[config.mk]
export PLATFORM = ihp-sg13g2
export DESIGN_NAME = spi_dac_tx
export DESIGN_NICKNAME = d
export VERILOG_FILES = /design/src/rtl/dac_spi_pkg.sv /design/src/rtl/spi_dac_tx_sclk_divider.sv /design/src/rtl/spi_dac_tx.sv
export SDC_FILE = /design/constraint.sdc
export NUM_CORES = 1
export LEC_CHECK = 0
export BUFFER_PORTS_ARGS = -buffer_cell sg13g2_buf_2
export CAP_MARGIN = 20
export CORE_MARGIN = 20
export CORE_UTILIZATION = 35
export DETAILED_ROUTE_END_ITERATION = 7
export PLACE_DENSITY = 0.65
export SLEW_MARGIN = 15
export SYNTH_ARGS = -nofsm -noshare
export SYNTH_HDL_FRONTEND = slang
export SYNTH_HIERARCHICAL = 1
export SYNTH_SLANG_ARGS = --single-unit
[constraint.sdc]
create_clock -name clk -period 1.5 [get_ports clk]
set_clock_uncertainty 0.15 [all_clocks]
set_input_delay 0.075 -clock clk [delete_from_list [all_inputs] [get_ports clk]]
set_output_delay 0.075 -clock clk [all_outputs]
set_load 0.01 [all_outputs]
[src/rtl/dac_spi_pkg.sv]
// Shared types and frame helper for the photodiode-bias DAC SPI transmitter.
package dac_spi_pkg;

  typedef enum logic [1:0] {IDLE, SETUP, SHIFT, HOLD} state_e;

  localparam int unsigned FRAME_W = 16;
  localparam logic [3:0]  DEF_CMD = 4'b0011;

  // DAC write frame: command nibble, 8-bit code, four don't-care LSBs sent as zero.
  function automatic logic [FRAME_W-1:0] build_frame(input logic [3:0] cmd, input logic [7:0] code);
    return {cmd, code, 4'b0000};
  endfunction

endpackage

[src/rtl/spi_dac_tx_sclk_divider.sv]
// SCLK generator: CLK_DIV clocks low then CLK_DIV clocks high while enabled,
// with one-cycle strobes in the cycle before each sclk edge.
module sclk_divider #(
  parameter int unsigned CLK_DIV = 4
) (
  input  logic clk,
  input  logic reset,
  input  logic en_i,
  output logic rise_o,
  output logic fall_o,
  output logic sclk_o
);

  localparam int unsigned CW = (CLK_DIV > 1) ? $clog2(CLK_DIV) : 1;

  logic [CW-1:0] cnt_q, cnt_d;
  logic          sclk_q, sclk_d;
  logic          last;

  assign last = (cnt_q == CW'(CLK_DIV - 1));

  // Disabled means parked: counter cleared and sclk low, so every frame starts on a low phase.
  always_comb begin
    cnt_d  = '0;
    sclk_d = 1'b0;
    if (en_i) begin
      cnt_d  = last ? '0 : cnt_q + 1'b1;
      sclk_d = last ? ~sclk_q : sclk_q;
    end
  end

  always_ff @(posedge clk or negedge reset) begin
    if (!reset) begin
      cnt_q  <= '0;
      sclk_q <= 1'b0;
    end else begin
      cnt_q  <= cnt_d;
      sclk_q <= sclk_d;
    end
  end

  assign rise_o = en_i && last && !sclk_q;
  assign fall_o = en_i && last && sclk_q;
  assign sclk_o = sclk_q;

endmodule

[src/rtl/spi_dac_tx.sv]
// Mode-0 SPI writer for the bias DAC: one 16-bit frame per accepted request.
// SPI_DOUBLE_BUFFER_EN adds a one-entry pending request captured while busy.
module spi_dac_tx import dac_spi_pkg::*; #(
  parameter int unsigned CLK_DIV  = 4,
  parameter logic [3:0]  CMD      = DEF_CMD,
  parameter int unsigned CS_SETUP = 2,
  parameter int unsigned CS_HOLD  = 2
) (
  input  logic       clk,
  input  logic       reset,
  input  logic       spi_start,
  input  logic [7:0] voltage,
  output logic       busy,
  output logic       done,
  output logic       dropped,
  output logic       sclk,
  output logic       mosi,
  output logic       cs_n
);

  localparam int unsigned TW = 8;

  state_e             state_q, state_d;
  logic [FRAME_W-1:0] sh_q, sh_d;
  logic [4:0]         bit_q, bit_d;
  logic [TW-1:0]      tmr_q, tmr_d;
  logic               cs_n_q, cs_n_d, busy_q, busy_d, done_q, done_d, dropped_q, dropped_d;
  logic               go;
  logic [7:0]         go_code;
  logic               rise, fall;
`ifdef SPI_DOUBLE_BUFFER_EN
  logic [7:0]         pend_q, pend_d;
  logic               pvld_q, pvld_d;
`endif

  sclk_divider #(.CLK_DIV(CLK_DIV)) u_div (
    .clk   (clk),
    .reset (reset),
    .en_i  (state_q == SHIFT),
    .rise_o(rise),
    .fall_o(fall),
    .sclk_o(sclk)
  );

  always_comb begin
    state_d   = state_q;
    sh_d      = sh_q;
    bit_d     = bit_q;
    tmr_d     = tmr_q;
    cs_n_d    = cs_n_q;
    busy_d    = busy_q;
    done_d    = 1'b0;
    dropped_d = 1'b0;
    go        = 1'b0;
    go_code   = voltage;
`ifdef SPI_DOUBLE_BUFFER_EN
    pend_d = pend_q;
    pvld_d = pvld_q;
    // The IDLE gap before a pending launch is still busy; a request there refills the slot, no loss.
    if (spi_start && busy_q) begin
      pend_d    = voltage;
      pvld_d    = 1'b1;
      dropped_d = pvld_q && (state_q != IDLE);
    end
    if (state_q == IDLE) begin
      go = pvld_q || spi_start;
      if (pvld_q) begin
        go_code = pend_q;
        if (!spi_start) pvld_d = 1'b0;
      end
    end
`else
    dropped_d = spi_start && busy_q;
    go        = (state_q == IDLE) && spi_start;
`endif

    case (state_q)
      IDLE: if (go) begin
        state_d = SETUP;
        sh_d    = build_frame(CMD, go_code);
        bit_d   = '0;
        tmr_d   = '0;
        cs_n_d  = 1'b0;
        busy_d  = 1'b1;
      end
      SETUP: if (tmr_q == TW'(CS_SETUP - 1)) begin
        state_d = SHIFT;
        tmr_d   = '0;
      end else begin
        tmr_d = tmr_q + 1'b1;
      end
      SHIFT: begin
        if (rise) bit_d = bit_q + 5'd1;
        // Shifting on the fall also zeroes mosi after the last bit.
        if (fall) begin
          sh_d = sh_q << 1;
          if (bit_q == 5'(FRAME_W)) state_d = HOLD;
        end
      end
      HOLD: if (tmr_q == TW'(CS_HOLD - 1)) begin
        state_d = IDLE;
        tmr_d   = '0;
        cs_n_d  = 1'b1;
        done_d  = 1'b1;
`ifdef SPI_DOUBLE_BUFFER_EN
        busy_d  = pvld_d;
`else
        busy_d  = 1'b0;
`endif
      end else begin
        tmr_d = tmr_q + 1'b1;
      end
      default: state_d = IDLE;
    endcase
  end

  always_ff @(posedge clk or negedge reset) begin
    if (!reset) begin
      state_q   <= IDLE;
      sh_q      <= '0;
      bit_q     <= '0;
      tmr_q     <= '0;
      cs_n_q    <= 1'b1;
      busy_q    <= 1'b0;
      done_q    <= 1'b0;
      dropped_q <= 1'b0;
`ifdef SPI_DOUBLE_BUFFER_EN
      pend_q    <= '0;
      pvld_q    <= 1'b0;
`endif
    end else begin
      state_q   <= state_d;
      sh_q      <= sh_d;
      bit_q     <= bit_d;
      tmr_q     <= tmr_d;
      cs_n_q    <= cs_n_d;
      busy_q    <= busy_d;
      done_q    <= done_d;
      dropped_q <= dropped_d;
`ifdef SPI_DOUBLE_BUFFER_EN
      pend_q    <= pend_d;
      pvld_q    <= pvld_d;
`endif
    end
  end

  assign mosi    = sh_q[FRAME_W-1];
  assign cs_n    = cs_n_q;
  assign busy    = busy_q;
  assign done    = done_q;
  assign dropped = dropped_q;

endmodule

[ihp-sg13g2_excerpts/config.mk]
# Excerpt of ihp-sg13g2/config.mk
# The design's config.mk overrides what is set with ?=.
export DONT_USE_CELLS += \
sg13g2_lgcp_1 \
sg13g2_sighold \
sg13g2_slgcp_1 \
sg13g2_dfrbp_2
export IO_PLACER_V ?= Metal2
export IO_PLACER_H ?= Metal3
export CORE_MARGIN ?= 17.5
export PLACE_DENSITY ?= 0.65
export MIN_ROUTING_LAYER    ?= Metal2
export MAX_ROUTING_LAYER    ?= Metal5
[ihp-sg13g2_excerpts/tech.lef]
# Excerpt of ihp-sg13g2/lef/sg13g2_tech.lef
LAYER Metal1
  TYPE ROUTING ;
  DIRECTION HORIZONTAL ;
  PITCH 0.42 ;
  WIDTH 0.16 ;
END Metal1
LAYER Metal2
  TYPE ROUTING ;
  DIRECTION VERTICAL ;
  PITCH 0.48 ;
  WIDTH 0.20 ;
END Metal2
LAYER Metal3
  TYPE ROUTING ;
  DIRECTION HORIZONTAL ;
  PITCH 0.42 ;
  WIDTH 0.20 ;
END Metal3
LAYER Metal4
  TYPE ROUTING ;
  DIRECTION VERTICAL ;
  PITCH 0.48 ;
  WIDTH 0.20 ;
END Metal4
LAYER Metal5
  TYPE ROUTING ;
  DIRECTION HORIZONTAL ;
  PITCH 0.42 ;
  WIDTH 0.20 ;
END Metal5
# Excerpt of ihp-sg13g2/lef/sg13g2_stdcell.lef
SITE CoreSite
  CLASS CORE ;
  SIZE 0.48 BY 3.78 ;
END CoreSite
[ihp-sg13g2_excerpts/setRC.tcl]
# Excerpt of ihp-sg13g2/setRC.tcl
# Resistance in kohm and capacitance in pF, per um of wire. Final timing uses extracted values instead.
set_layer_rc -layer Metal2 -resistance 2.53519E-03 -capacitance 1.69121E-04
set_layer_rc -layer Metal3 -resistance 1.54329E-03 -capacitance 1.82832E-04
set_layer_rc -layer Metal4 -resistance 6.31424E-04 -capacitance 1.66454E-04
set_layer_rc -layer Metal5 -resistance 6.84051E-04 -capacitance 8.57431E-05
set_wire_rc -signal -resistance 2.07259E-03 -capacitance 1.73072E-04
set_wire_rc -clock -resistance 2.48603E-03 -capacitance 1.44812E-04
[ihp-sg13g2_excerpts/cells.lib]
/* Parts of the Liberty data used for synthesis and timing (excerpt, values as in the source). It
   holds, for a selection of cell families, the type with the most total area after synthesis of run
   1. It also covers part of the worst setup path after layout of run 1. Delay tables are given for
   some arcs of that path, cut to the rows and columns near its slews and loads. Of an arc's
   conditions, only those that set its delay on the path are kept. Everything else is left out. */
/* ihp-sg13g2/lib/sg13g2_stdcell_typ_1p20V_25C.lib */
library (sg13g2_stdcell_typ_1p20V_25C) {
  delay_model : table_lookup;
  capacitive_load_unit (1,pf);
  leakage_power_unit : "1pW";
  time_unit : "1ns";
  voltage_unit : "1V";
  nom_temperature : 25;
  nom_voltage : 1.2;
  operating_conditions (sg13g2_stdcell_typ_1p20V_25C) {
    process : 1;
    temperature : 25;
    voltage : 1.2;
  }
  lu_table_template (TIMING_DELAY_7x7ds1) {
    variable_1 : input_net_transition;
    variable_2 : total_output_net_capacitance;
  }
  cell (sg13g2_and2_1) {
    area : 9.072;
    pin (X) {
      direction : "output";
      function : "(A*B)";
      timing () {
        related_pin : "B";
        timing_sense : positive_unate;
        timing_type : combinational;
        cell_rise (TIMING_DELAY_7x7ds1) {
          index_1 ("0.0186, 0.0966");
          index_2 ("0.001, 0.0234");
          values ( \
            "0.0708644, 0.139707", \
            "0.101782, 0.171414" \
          );
        }
      }
    }
    pin (A) {
      direction : "input";
      capacitance : 0.00254256;
    }
    pin (B) {
      direction : "input";
      capacitance : 0.00253612;
    }
  }
  cell (sg13g2_buf_1) {
    area : 7.2576;
    pin (X) {
      direction : "output";
      function : "A";
      timing () {
        related_pin : "A";
        timing_sense : positive_unate;
        timing_type : combinational;
        cell_fall (TIMING_DELAY_7x7ds1) {
          index_1 ("0.0186, 0.0966");
          index_2 ("0.0234, 0.039, 0.0648");
          values ( \
            "0.107891, 0.142774, 0.200168", \
            "0.142136, 0.177085, 0.234525" \
          );
        }
      }
    }
    pin (A) {
      direction : "input";
      capacitance : 0.00226339;
    }
  }
  cell (sg13g2_dfrbpq_1) {
    area : 48.9888;
    cell_leakage_power : 510.516;
    pin (Q) {
      direction : "output";
      function : "IQ";
      timing () {
        related_pin : "CLK";
        timing_sense : non_unate;
        timing_type : rising_edge;
        cell_fall (TIMING_DELAY_7x7ds1) {
          index_1 ("0.0186, 0.0966");
          index_2 ("0.001, 0.0234");
          values ( \
            "0.154285, 0.209118", \
            "0.191894, 0.246853" \
          );
        }
      }
    }
    pin (CLK) {
      direction : "input";
      capacitance : 0.00276968;
    }
    pin (D) {
      direction : "input";
      capacitance : 0.00141962;
    }
    pin (RESET_B) {
      direction : "input";
      capacitance : 0.00508666;
    }
    ff (IQ,IQN) {
      clear : "RESET_B'";
      clocked_on : "CLK";
      next_state : "D";
    }
  }
  cell (sg13g2_inv_1) {
    area : 5.4432;
    pin (Y) {
      direction : "output";
      function : "!(A)";
      timing () {
        related_pin : "A";
        timing_sense : negative_unate;
        timing_type : combinational;
        cell_rise (TIMING_DELAY_7x7ds1) {
          index_1 ("0.0186, 0.0966, 0.174");
          index_2 ("0.001, 0.0234");
          values ( \
            "0.0205647, 0.0848969", \
            "0.0398334, 0.127379", \
            "0.0494593, 0.16103" \
          );
        }
      }
    }
    pin (A) {
      direction : "input";
      capacitance : 0.00286745;
    }
  }
  cell (sg13g2_mux2_1) {
    area : 18.144;
    cell_leakage_power : 246.339;
    pin (X) {
      direction : "output";
      function : "(!S*A0)+(S*A1)";
      timing () {
        related_pin : "S";
        timing_sense : negative_unate;
        timing_type : combinational;
        when : "(A0 * !A1)";
        cell_rise (TIMING_DELAY_7x7ds1) {
          index_1 ("0.0966, 0.174, 0.3294");
          index_2 ("0.001, 0.0234, 0.039");
          values ( \
            "0.148863, 0.218209, 0.261906", \
            "0.169573, 0.238893, 0.282511", \
            "0.198968, 0.268352, 0.312032" \
          );
        }
      }
    }
    pin (A0) {
      direction : "input";
      capacitance : 0.00278055;
    }
    pin (A1) {
      direction : "input";
      capacitance : 0.00288461;
    }
    pin (S) {
      direction : "input";
      capacitance : 0.00505031;
    }
  }
  cell (sg13g2_nand3_1) {
    area : 9.072;
    cell_leakage_power : 87.1848;
    pin (Y) {
      direction : "output";
      function : "!(A*B*C)";
    }
    pin (A) {
      direction : "input";
      capacitance : 0.00287977;
    }
    pin (B) {
      direction : "input";
      capacitance : 0.00300949;
    }
    pin (C) {
      direction : "input";
      capacitance : 0.00297917;
    }
  }
  cell (sg13g2_nor2_1) {
    area : 7.2576;
    pin (Y) {
      direction : "output";
      function : "!(A+B)";
      timing () {
        related_pin : "B";
        timing_sense : negative_unate;
        timing_type : combinational;
        cell_rise (TIMING_DELAY_7x7ds1) {
          index_1 ("0.0186, 0.0966");
          index_2 ("0.001, 0.0234, 0.039");
          values ( \
            "0.0354437, 0.167884, 0.257977", \
            "0.0583183, 0.203188, 0.293381" \
          );
        }
      }
    }
    pin (A) {
      direction : "input";
      capacitance : 0.00304068;
    }
    pin (B) {
      direction : "input";
      capacitance : 0.00291906;
    }
  }
  cell (sg13g2_o21ai_1) {
    area : 9.072;
    pin (Y) {
      direction : "output";
      function : "!((A1+A2)*B1)";
      timing () {
        related_pin : "A2";
        timing_sense : negative_unate;
        timing_type : combinational;
        cell_fall (TIMING_DELAY_7x7ds1) {
          index_1 ("0.0186, 0.0966, 0.174");
          index_2 ("0.001, 0.0234, 0.039");
          values ( \
            "0.0393224, 0.133673, 0.19786", \
            "0.0625656, 0.168741, 0.233757", \
            "0.0752713, 0.197652, 0.26575" \
          );
        }
      }
    }
    pin (A1) {
      direction : "input";
      capacitance : 0.00337155;
    }
    pin (A2) {
      direction : "input";
      capacitance : 0.0033406;
    }
    pin (B1) {
      direction : "input";
      capacitance : 0.00320963;
    }
  }
}
After elaboration in Yosys (flattened, before gate mapping). Cells that the tools add are included.

Reductions and logical operators: 16. $add $sub $neg: 3. Equality and inequality tests: 13. Multipliers: 0. Bitwise operators: 1. Magnitude comparators: 0. Div/mod/pow operators: 0. Shift operators: 0. Muxes and demuxes: 27.

Operators with widths (number): two-way mux 16 bit (2); one-hot mux 16 bit (2 select lines) (1); two-way mux 8 bit (2); one-hot mux 8 bit (2 select lines) (1); two-way mux 2 bit (7); inequality test 2 bit, second input constant (7); two-way mux 5 bit (2); one-hot mux 5 bit (2 select lines) (1); AND reduction 3 bit (3); adder 8 x 1 -> 8 bit, second input constant (1); == test 8 x 1 -> 1 bit, second input constant (1); two-way mux 1 bit (8); one-hot mux 2 bit (4 select lines) (1); == test 2 bit, second input constant (3); nonzero test 2 bit (3); adder 5 x 1 -> 5 bit, second input constant (1); == test 5 bit, second input constant (1); logical AND 1 bit (5); AND reduction 5 bit (1); one-hot mux 1 bit (2 select lines) (2); adder 2 x 1 -> 2 bit, second input constant (1); == test 2 x 1 -> 1 bit, second input constant (1); zero test 2 bit (1); AND reduction 2 bit (1); 3 further kinds (3).

ROM bits: 0. RAM bits: 0. Bits in latches: 0. Bits in registers: 38. Output and inout bits: 6. Memories: 0.

Longest topological paths before layout. Gate-level depths: netlist of run 1.

Depth in word-level cells: 5. Depth in mapped cells: 9. Gate-level depth less buffers: 7.

Hierarchy. The synthesis of run 1 kept the hierarchy.

By module, submodules not included: spi_dac_tx (instances 1, cells each 157, area each 2917.5 µm²); sclk_divider (instances 1, cells each 14, area each 255.8 µm²).

Worst setup path before layout of run 1. Ideal clock, no wire load.

Path kind: reg-to-reg. From: register state_q[1]. To: register bit_q[4]. Buffers on the path: 1. Required time: 1231 ps. Path slack: 84 ps. Library setup time: 119 ps. Arrival time: 1147 ps. Cell stages (with the launch flop): 9. Cell sequence: dfrbpq_1 > nand2b_1 > buf_4 > inv_1 > nand3_1 > nor2_1 > nand4_1 > or4_1 > nand3_1.

Word-level cells in the longest chain between the ends: 5. Elaborated cells between the ends (all ways): 10. Classes of those cells: 3 x eq/ne; 1 x mux; 6 x reduce/logical.

Ends and longest elaborated chain: from (decl) (line spi_dac_tx.sv:23) `state_e state_q, state_d;`; from (signal assigned) (line spi_dac_tx.sv:132) `state_q <= state_d;`; == test 2 bit (line spi_dac_tx.sv:39) `.en_i (state_q == SHIFT),`; logical AND 1 bit (2 in series) (line spi_dac_tx_sclk_divider.sv:42) `assign rise_o = en_i && last && !sclk_q;`; net rise (line spi_dac_tx.sv:30) `logic rise, fall;`; inequality test 2 bit (no source line); AND reduction 3 bit (no source line); to (signal assigned) (line spi_dac_tx.sv:134) `bit_q <= bit_d;`; to (decl) (line spi_dac_tx.sv:25) `logic [4:0] bit_q, bit_d;`.

The timed path passes the listed nets, and every way through them passes these cells. A chain may end at the register's enable or synchronous reset.

Worst setup path after layout of run 1.
From: register state_q[0]. To: register sh_q[10].

Word-level cells in the longest chain between the ends: 5. Elaborated cells between the ends (all ways): 10. Classes of those cells: 3 x eq/ne; 1 x mux; 6 x reduce/logical.

Ends and longest elaborated chain: == test 2 bit (line spi_dac_tx.sv:39); logical AND 1 bit (2 in series) (line spi_dac_tx_sclk_divider.sv:43) `assign fall_o = en_i && last && sclk_q;`; net fall (line spi_dac_tx.sv:30); inequality test 2 bit (no source line); AND reduction 3 bit (no source line); to (signal assigned) (line spi_dac_tx.sv:120) `sh_q <= '0;`; to (signal assigned) (line spi_dac_tx.sv:133) `sh_q <= sh_d;`; to (decl) (line spi_dac_tx.sv:24) `logic [FRAME_W-1:0] sh_q, sh_d;`.

The timed path passes the listed nets, and every way through them passes these cells.

Use of the excerpt's cells after synthesis of run 1.
Cells by type: dfrbpq_1 (number 34, area 1665.6 µm²); mux2_1 (number 21, area 381.0 µm²); nand3_1 (number 19, area 172.4 µm²); o21ai_1 (number 19, area 172.4 µm²); and2_1 (number 9, area 81.6 µm²); inv_1 (number 11, area 59.9 µm²); nor2_1 (number 7, area 50.8 µm²); buf_1 (number 2, area 14.5 µm²); other types (19) (number 49, area 575.1 µm²); total (number 171, area 3173.3 µm²).

Cell delays on the worst setup path of the routed design of run 1. Extracted parasitics: loads include the wires, and delays are computed at the effective capacitance, not at the whole load.

Path kind: reg-to-reg. Launch clock arrival: 0.2184 ns.

Arcs: dfrbpq_1 (arc CLK to Q, edges rise to fall, wire delay to the input 0.0000 ns, input transition 0.0407 ns, output load 0.0060 pF, cell delay 0.1772 ns); nand2b_1 (arc A_N to Y, edges fall to fall, wire delay to the input 0.0000 ns, input transition 0.0278 ns, output load 0.0082 pF, cell delay 0.0973 ns); inv_1 (arc A to Y, edges fall to rise, wire delay to the input 0.0000 ns, input transition 0.0607 ns, output load 0.0106 pF, cell delay 0.0638 ns); nand3_1 (arc A to Y, edges rise to fall, wire delay to the input 0.0000 ns, input transition 0.0565 ns, output load 0.0071 pF, cell delay 0.0950 ns); nor2_1 (arc B to Y, edges fall to rise, wire delay to the input 0.0001 ns, input transition 0.0856 ns, output load 0.0078 pF, cell delay 0.0983 ns); and2_1 (arc B to X, edges rise to rise, wire delay to the input 0.0001 ns, input transition 0.0891 ns, output load 0.0102 pF, cell delay 0.1272 ns); o21ai_1 (arc A2 to Y, edges rise to fall, wire delay to the input 0.0001 ns, input transition 0.0541 ns, output load 0.0089 pF, cell delay 0.0852 ns); buf_1 (arc A to X, edges fall to fall, wire delay to the input 0.0001 ns, input transition 0.0807 ns, output load 0.0384 pF, cell delay 0.1682 ns); mux2_1 (arc S to X, edges fall to rise, wire delay to the input 0.0004 ns, input transition 0.1240 ns, output load 0.0034 pF, cell delay 0.1636 ns).

Arrival time: 1.2950 ns. Required time: 1.4520 ns. Path slack: 0.1570 ns.

==> results by group, run 1 <==
Cells and area
  – Fraction of layout cells with a size suffix above 1: 12.6%
  – # diodes: 0
  – Most common cell after layout, fill and taps aside: dfrbpq_1
  – Final core occ: 42.6%
  – Most frequent cells in the layout: 34 x dfrbpq_1, 21 x mux2_1, 19 x o21ai_1, 19 x nand3_1, 17 x inv_1
  – Final std cells w/o fill: 222
  – Syn-to-layout area delta: 15.7%
  – Area of the multi-input gates: 1360 um2
  – Reg area: 1670 um2
  – Nets: 229
  – Fin area: 3670 um2
  – Fill cells: 518

STA
  – Final period util: 89.5%
  – Final hold violation count: 0
  – RSZ-0062 raised after global routing: no
  – Pins over their fanout limit: 0
  – Final worst path period need: 1.34 ns
  – Slew Limit Fails: 0
  – Setup ws final: 0.157 ns
  – Final setup viols: 0
  – Worst rel slew slack: 90.3%
  – Actual slew at the worst max-slew pin: 0.244 ns
  – Setup_tns: 0 ns
  – Max Freq: 745 MHz

Detailed routing
  – DRT antenna net count: 0
  – Final wirelength: 5150 um
  – Drt first-iter violations: 34
  – Via count: 1376
  – DR DRC count: 0
  – Detailed Routing Iterations Pass 1: 4
  – Number of vias per cell: 6.20
  – Average wire per standard cell: 23.2 um

Power and ir drop
  – Combinational share of power: 2.6%
  – Peak supply drop: 3.82 mV
  – Sw frac: 14.2%
  – Leakage: 329 nW
  – Clk network pwr share: 26.7%
  – Sw power: 0.000241 W
  – Pwr/cell area: 462 nW/um2
  – Sequential share of power: 70.7%
  – Internal: 0.00145 W

Worst setup path
  – Worst-path fanout max: 6
  – CP Capture Type: flop
  – CP Cell Sequence: nand2b_1 -> inv_1 -> nand3_1 -> nor2_1 -> and2_1 -> o21ai_1 -> buf_1 -> mux2_1
  – Worst endpoint required time: 1.45 ns
  – Slowest-stage cell, CP: dfrbpq_1
  – Critical Path Source Type: flop
  – Critical Path AT: 1.29 ns
  – CP Class: flop to flop
  – CP peak stage delay: 0.18 ns

Floorplan
  – Rows: 24
  – Die X: 135 um
  – Die area: 18300 um2
  – Initial Utilization: 36.8%
  – Taps Inserted: 0
  – DIE HEIGHT: 135 um
  – I/O pin total: 17
  – Core area: 8620 um2

Placed design
  – IO buf count: 16
  – Dpl ws: 0.200 ns
  – DP Wirelength: 3730 um
  – Placed insts: 197
  – Area after DPL: 3340 um2
  – Routability-driven placement congestion ratio: 0.453

Status
  – Status: complete, no violations

Synth
  – Mapped Area: 3170 um2
  – Largest area contributor in the netlist: dfrbpq_1
  – Register bit total from synthesis: 34
  – Post-synthesis sequential area ratio: 52.5%
  – Top cells by area, synth: dfrbpq_1 52%, mux2_1 12%, nand3_1 5.4%
  – Post-synth cell types: 27
  – Post-Syn Instances: 171
  – Synth Net Count: 182
  – Avg Inst Size Synth: 18.6 um2
  – YS warnings: 4
  – Post-synth top area share: 52.5%

Clocking
  – Clock slew at reported path FFs: 0.04 ns
  – Sink Count: 34
  – Clock Path Buffers: 2
  – Clk root buf: buf_4
  – CTS tree: built
  – Clock Latency Late Sink: 0.22 ns
  – Post_cts resized: 0
  – CTS buffer count: 9
  – Clock H-tree levels: 3

Global routing
  – Gr ovfl total: 0
  – Grt Metal4 use: 0%
  – Vias in the first global route: 1387
  – Metal2 Use GR: 10.5%
  – Initial antenna violation count: 0
  – GRT busiest layer: Metal2
  – GRT Metal3 Usage: 6.62%
  – First-pass GRT wire length: 8320 um
  – Gr usage total: 4.16%
  – Largest net degree at the start of global routing: 9

Run
  – Max Cap Viol: 0

Min path
  – Hold/Removal Path Class: flop to flop
==> layer usage <==
metal	wire [um]	share of wire (%)	up-vias
Metal5	12	0.23	-
Metal4	114	2.2	5
Metal3	2270	44	22
Metal1	-	-	723
Metal2	2760	53	626
==> critical path: cells and delay by family (launching register included) <==
family | cells | cell delay, ns
mux | 1 | 0.16
simple gates | 4 | 0.43
buf+inv | 2 | 0.23
flops | 1 | 0.18
compound gates | 1 | 0.09
==> sequential cells by signal, summed over array words and instances (netlist names) <==
signal        cells
u_div/sclk_o      1
busy              1
dropped           1
tmr_q             8
state_q           2
done              1
sh_q             12
cs_n              1
bit_q             5
u_div/cnt_q       2
==> path summary, 6_finish.rpt <==
check | start | to | slack (ns) | depth (start not counted)
max in group asynchronous | reset | tmr_q[3]$_DFFE_PN0P_ | 0.61 | 3
worst min register to register | cs_n$_DFFE_PN1P_ | cs_n$_DFFE_PN1P_ | 0.14 | 2
min in group asynchronous | reset | sh_q[15]$_DFFE_PN0P_ | 0.29 | 2
worst min-delay path | cs_n$_DFFE_PN1P_ | cs_n$_DFFE_PN1P_ | 0.14 | 2
worst max register to register | state_q[0]$_DFFE_PN0P_ | sh_q[10]$_DFFE_PN0P_ | 0.16 | 8
worst max-delay path | state_q[0]$_DFFE_PN0P_ | sh_q[10]$_DFFE_PN0P_ | 0.16 | 8
==> kinds of logic after synthesis <==
group / Yosys count / synth area share (%)
multiplexers: 21 / 12.0
AND/OR/NAND/NOR: 67 / 20.4
flip-flops: 34 / 52.5
buffers and inverters: 17 / 4.75
XOR/XNOR: 5 / 2.29
AO/OA/AOI/OAI: 27 / 8.12
==> metrics by stage <==
stage / total power (W) / hold slack (ns)
2_1_floorplan: 0.00122 / 0.0220
3_3_place_gp: 0.00124 / 0.123
3_5_place_dp: 0.00124 / 0.128
4_1_cts: 0.00172 / 0.143
5_1_grt: 0.00175 / 0.155
6_report: 0.00170 / 0.136
==> power by group through the flow <==
stage / Combinational, W / Sequential, W / Clock, W
after floorplan: 0.00000300 / 0.00121 / 0
after global placement: 0.0000297 / 0.00121 / 0
after detailed placement: 0.0000296 / 0.00121 / 0
after CTS: 0.0000460 / 0.00120 / 0.000472
after global routing: 0.0000481 / 0.00120 / 0.000501
final: 0.0000448 / 0.00120 / 0.000453
==> timing repair <==
item | 4_1_cts | 5_1_grt
endpoints found under the hold margin | 11 | 0
setup endpoints to repair | 0 | 0
hold buffers | 10 | 0
setup buffers | 0 | 0
==> cell type report <==
type | instances | share of cell area [%]
multi-input combinational | 120 | 37.0
timing repair buffer | 42 | 11.6
sequential | 34 | 45.4
clock buffer | 9 | 3.56
inverter | 11 | 1.63
clock inverter | 6 | 0.890
==> cell usage after synthesis <==
master	n
xnor2_1	2
or2_1	2
nand2b_1	4
nor2b_1	7
nand2_2	1
o21ai_1	19
nor2_1	7
or4_1	3
nor4_1	1
buf_8	2
nand2_1	5
xor2_1	3
buf_4	2
a21o_1	3
and2_1	9
nand4_1	3
nand3b_1	2
buf_1	2
and4_1	2
dfrbpq_1	34
nand3_1	19
nor2b_2	1
nor4_2	1
a22oi_1	1
mux2_1	21
a21oi_1	4
inv_1	11
Power figures use the tool's default switching activity.
==> inputs of run 2 (changes only) <==
- CELL_PAD_IN_SITES_DETAIL_PLACEMENT: default -> 1
- CELL_PAD_IN_SITES_GLOBAL_PLACEMENT: default -> 2
- PLACE_DENSITY: 0.65 -> 0.84
==> results by group, run 2 (synthesis results as in run 1) <==
STA
  – Setup ws final: 0.167 ns
  – Worst rel slew slack: 89.0%
  – RSZ-0062 raised after global routing: no
  – Final hold violation count: 0
  – Final setup viols: 0
  – Setup_tns: 0 ns
  – Actual slew at the worst max-slew pin: 0.276 ns
  – Max Freq: 750 MHz
  – Final period util: 88.9%
  – Pins over their fanout limit: 0
  – Slew Limit Fails: 0
  – Final worst path period need: 1.33 ns

Power and ir drop
  – Leakage: 310 nW
  – Pwr/cell area: 460 nW/um2
  – Peak supply drop: 3.25 mV
  – Final Power: 0.00170 W

Cells and area
  – Most flop-heavy register: sh_q
  – Most common cell after layout, fill and taps aside: dfrbpq_1
  – Syn-to-layout area delta: 16.4%
  – Fraction of layout cells with a size suffix above 1: 12.9%
  – Most frequent cells in the layout: 34 x dfrbpq_1, 21 x mux2_1, 19 x o21ai_1, 19 x nand3_1
  – Nets: 231
  – # diodes: 0
  – Biggest regs: sh_q (12), tmr_q (8), bit_q (5)
  – Max reg flops: 12

Global routing
  – First-pass GRT wire length: 8630 um
  – Vias in the first global route: 1402
  – Initial antenna violation count: 0
  – Gr ovfl total: 0
  – Gr usage total: 4.36%
  – Largest net degree at the start of global routing: 9

Detailed routing
  – DR DRC count: 0
  – Via count: 1309
  – Number of vias per cell: 5.84
  – Average wire per standard cell: 24.4 um
  – Metal4 WL: 41 um
  – Final wirelength: 5470 um
  – DRT antenna net count: 0
  – Detailed Routing Iterations Pass 1: 4
  – DR top layer: Metal4
  – Drt first-iter violations: 47
  – Metal2 Routed Length: 3230 um
  – Metal3 wire length: 2210 um

Worst setup path
  – Worst endpoint required time: 1.46 ns
  – Critical Path Source Type: flop
  – Crit path depth: 8
  – CP Class: flop to flop
  – Worst-path fanout max: 8
  – Critical Path AT: 1.29 ns
  – Worst reg2reg path depth: 8
  – Slowest-stage cell, CP: dfrbpq_1
  – CP peak stage delay: 0.18 ns
  – Buffers and inverters on the worst path: 2
  – CP Cell Sequence: nand2b_1 -> inv_1 -> nand3_1 -> nor2_1 -> and2_1 -> o21ai_1 -> buf_4 -> mux2_1
  – CP Capture Type: flop
  – Top Family by Delay on Critical Path: simple AND/OR/NAND/NOR gates

Placed design
  – DP Wirelength: 3910 um
  – IO buf count: 16
  – Dpl ws: 0.109 ns
  – Routability-driven placement congestion ratio: 0.461

Floorplan
  – Taps Inserted: 0
  – Die area: 18300 um2
  – DIE HEIGHT: 135 um
  – I/O pin total: 17
  – Core area: 8620 um2
  – Die X: 135 um
  – Initial Utilization: 36.8%
  – Rows: 24

Clocking
  – Clock slew at reported path FFs: 0.04 ns
  – Clock Path Buffers: 2
  – CTS buffer count: 9
  – Clk root buf: buf_4
  – Clock H-tree levels: 3
  – Clock Latency Late Sink: 0.22 ns
  – CTS tree: built
  – Sink Count: 34
  – Post_cts resized: 0

Run
  – Max Cap Viol: 0

Status
  – Status: complete, no violations

Min path
  – WHS Path Cells: 2
  – Hold/Removal Path Class: flop to flop
==> run 2: power breakdown <==
| group | internal [W] | switching, W |
|---|---|---|
| sequential | 0.00120 | 0.000000170 |
| combinational | 0.0000250 | 0.0000187 |
| clock | 0.000232 | 0.000226 |
| total | 0.00145 | 0.000245 |
==> run 2: worst paths after layout <==
path	start	endpoint	slack, ns
min	cs_n$_DFFE_PN1P_	cs_n$_DFFE_PN1P_	0.15
max reg2reg	state_q[0]$_DFFE_PN0P_	sh_q[8]$_DFFE_PN0P_	0.17
min in group asynchronous	reset	tmr_q[0]$_DFFE_PN0P_	0.27
max	state_q[0]$_DFFE_PN0P_	sh_q[8]$_DFFE_PN0P_	0.17
min reg2reg	cs_n$_DFFE_PN1P_	cs_n$_DFFE_PN1P_	0.15
max in group asynchronous	reset	u_div/cnt_q[0]$_DFF_PN0_	0.64
==> run 2: repair_timing <==
action                                 CTS  global route
endpoints found under the hold margin   10             0
setup buffers                            0             3
hold buffers                            10             0
setup endpoints to repair                0             2
==> run 2: layout make-up <==
cell class	instances	area, um2
fillers	580	4930
flip-flops and latches	34	1670
multi-input cells	120	1360
repair buffers	44	446
clock buffers	9	131
inverters	11	59.9
clock inverters	6	32.7
==> run 2: metal layers <==
| metal | vias to the layer above | track usage [%] |
|---|---|---|
| Metal1 | 726 | - |
| Metal2 | 572 | 11.4 |
| Metal3 | 11 | 6.60 |
| Metal4 | 0 | 0 |
| Metal5 | - | 0 |
==> run 2: metrics by stage <==
step | cells | util, % | area (um2) | hold WS, ns
final | 224 | 42.8 | 3690 | 0.148
after global routing | 224 | 42.8 | 3690 | 0.170
after global placement | 196 | 38.8 | 3340 | 0.125
after detailed placement | 196 | 38.8 | 3340 | 0.127
after CTS | 221 | 42.6 | 3670 | 0.153
after floorplan | 171 | - | 3170 | 0.0220
==> run 2: worst register-to-register path, stage delays in order (launching register included) <==
cell      delay, ns
dfrbpq_1       0.18
nand2b_1       0.09
inv_1          0.07
nand3_1        0.10
nor2_1         0.09
and2_1         0.12
o21ai_1        0.12
buf_4          0.14
mux2_1         0.14
==> inputs of run 3 (changes only) <==
- PLACE_DENSITY: 0.84 -> 0.76
==> results by group, run 3 (synthesis results as in run 1) <==
Status
  – Status: complete, no violations

Power and ir drop
  – Peak supply drop: 1.53 mV
  – Leakage: 309 nW
  – Pwr/cell area: 458 nW/um2

Run
  – Max Cap Viol: 0

Detailed routing
  – DRT antenna net count: 0
  – Average wire per standard cell: 26.1 um
  – Final wirelength: 5810 um
  – Number of vias per cell: 6.07
  – Drt first-iter violations: 72
  – Via count: 1353
  – Detailed Routing Iterations Pass 1: 4
  – DR DRC count: 0

Worst setup path
  – Critical Path AT: 1.34 ns
  – Critical Path Source Type: flop
  – Critical Path Source: state_q[0]$_DFFE_PN0P_
  – Buffers and inverters on the worst path: 2
  – CP Class: flop to flop
  – Slowest-stage cell, CP: dfrbpq_1
  – CP Cell Sequence: nand2b_1 -> inv_1 -> nand3_1 -> nor2_2 -> and2_1 -> o21ai_1 -> buf_4 -> mux2_1
  – Worst-path fanout max: 7
  – Top Family by Delay on Critical Path: simple AND/OR/NAND/NOR gates
  – Reg2reg setup slack: 0.12 ns
  – Worst endpoint required time: 1.46 ns
  – CP peak stage delay: 0.19 ns
  – CP Capture Type: flop
  – R2R Path Start: state_q[0]$_DFFE_PN0P_

Floorplan
  – Die area: 18300 um2
  – Die X: 135 um
  – I/O pin total: 17
  – Taps Inserted: 0
  – Rows: 24
  – DIE HEIGHT: 135 um
  – Initial Utilization: 36.8%
  – Core area: 8620 um2

Global routing
  – Largest net degree at the start of global routing: 9
  – Metal2 Use GR: 12.0%
  – First-pass GRT wire length: 9240 um
  – GRT busiest layer: Metal2
  – Gr usage total: 4.70%
  – Vias in the first global route: 1450
  – Initial antenna violation count: 0
  – Gr ovfl total: 0
  – Grt Metal4 use: 0.235%
  – GRT Metal3 Usage: 7.22%

Cells and area
  – Most flop-heavy register: sh_q
  – Syn-to-layout area delta: 17.0%
  – Area of the multi-input gates: 1360 um2
  – # diodes: 0
  – Most frequent cells in the layout: 33 x dfrbpq_1, 21 x mux2_1, 19 x o21ai_1, 19 x nand3_1, 18 x buf_2
  – Most common cell after layout, fill and taps aside: dfrbpq_1
  – Fin area: 3710 um2
  – Fraction of layout cells with a size suffix above 1: 16.1%
  – Biggest regs: sh_q (12), tmr_q (8), bit_q (5)
  – Reg area: 1670 um2
  – Max reg flops: 12
  – Final std cells w/o fill: 223
  – Fill cells: 581
  – Nets: 230

STA
  – Setup_tns: 0 ns
  – Slew Limit Fails: 0
  – Max Freq: 723 MHz
  – Final hold violation count: 0
  – RSZ-0062 raised after global routing: no
  – Worst rel slew slack: 89.7%
  – Final setup viols: 0
  – Final worst path period need: 1.38 ns
  – Final period util: 92.2%
  – Pins over their fanout limit: 0
  – Actual slew at the worst max-slew pin: 0.259 ns
  – Setup ws final: 0.116 ns
  – WHS: 0.155 ns

Clocking
  – CTS buffer count: 9
  – Clock Path Buffers: 2
  – Clock H-tree levels: 3
  – Clock Latency Late Sink: 0.23 ns
  – Clk root buf: buf_4
  – Sink Count: 34
  – Clock slew at reported path FFs: 0.04 ns
  – CTS tree: built

Placed design
  – Routability-driven placement congestion ratio: 0.489
  – Placed insts: 196
  – DP Wirelength: 4280 um
  – Area after DPL: 3350 um2
  – Dpl ws: 0.0332 ns
  – IO buf count: 16

Min path
  – Hold Path Origin: busy$_DFFE_PN0P_
  – Hold/Removal Path Class: flop to flop
run 3: stage by stage:
stage / util (%) / power [W]
final: 43.1 / 0.00170
after global routing: 43.1 / 0.00176
after CTS: 42.6 / 0.00172
after detailed placement: 38.8 / 0.00124
after global placement: 38.8 / 0.00124
after floorplan: - / 0.00122
run 3: power breakdown:
part | total (W) | switching, W | internal [W]
logic | 0.0000457 | 0.0000198 | 0.0000259
clock network | 0.000457 | 0.000226 | 0.000231
registers | 0.00120 | 0.000000232 | 0.00120
run 3: cell type report:
class / instances / area share [%]
Timing Repair Buffer: 43 / 12.3
Inverter: 11 / 1.61
Multi-Input combinational cell: 120 / 36.8
Sequential cell: 34 / 44.9
Clock buffer: 9 / 3.52
Clock inverter: 6 / 0.880
run 3: path summary, 6_finish.rpt:
path / cells past startpoint / endpoint
hold reg to reg: 2 / dropped$_DFF_PN0_
min in group asynchronous: 2 / done$_DFF_PN0_
max in group asynchronous: 4 / bit_q[4]$_DFFE_PN0P_
setup / recovery: 8 / sh_q[10]$_DFFE_PN0P_
hold / removal: 2 / dropped$_DFF_PN0_
setup reg to reg: 8 / sh_q[10]$_DFFE_PN0P_
run 3: worst reg2reg max path, stage delays in order (launching register included):
cell,delay [ns]
dfrbpq_1,0.19
nand2b_1,0.11
inv_1,0.08
nand3_1,0.15
nor2_2,0.09
and2_1,0.12
o21ai_1,0.11
buf_4,0.13
mux2_1,0.14
run 3: per-layer routing:
layer	vias to the layer above	routed length [um]
Metal2	615	3140
Metal5	-	0
Metal3	14	2580
Metal4	0	96
Metal1	724	-
run 3: repair_timing:
| action | 4_1_cts | 5_1_grt |
|---|---|---|
| endpoints found under the hold margin | 13 | 0 |
| setup endpoints to repair | 0 | 14 |
| setup buffers | 0 | 2 |
| hold buffers | 10 | 0 |
| resized for setup | 0 | 5 |
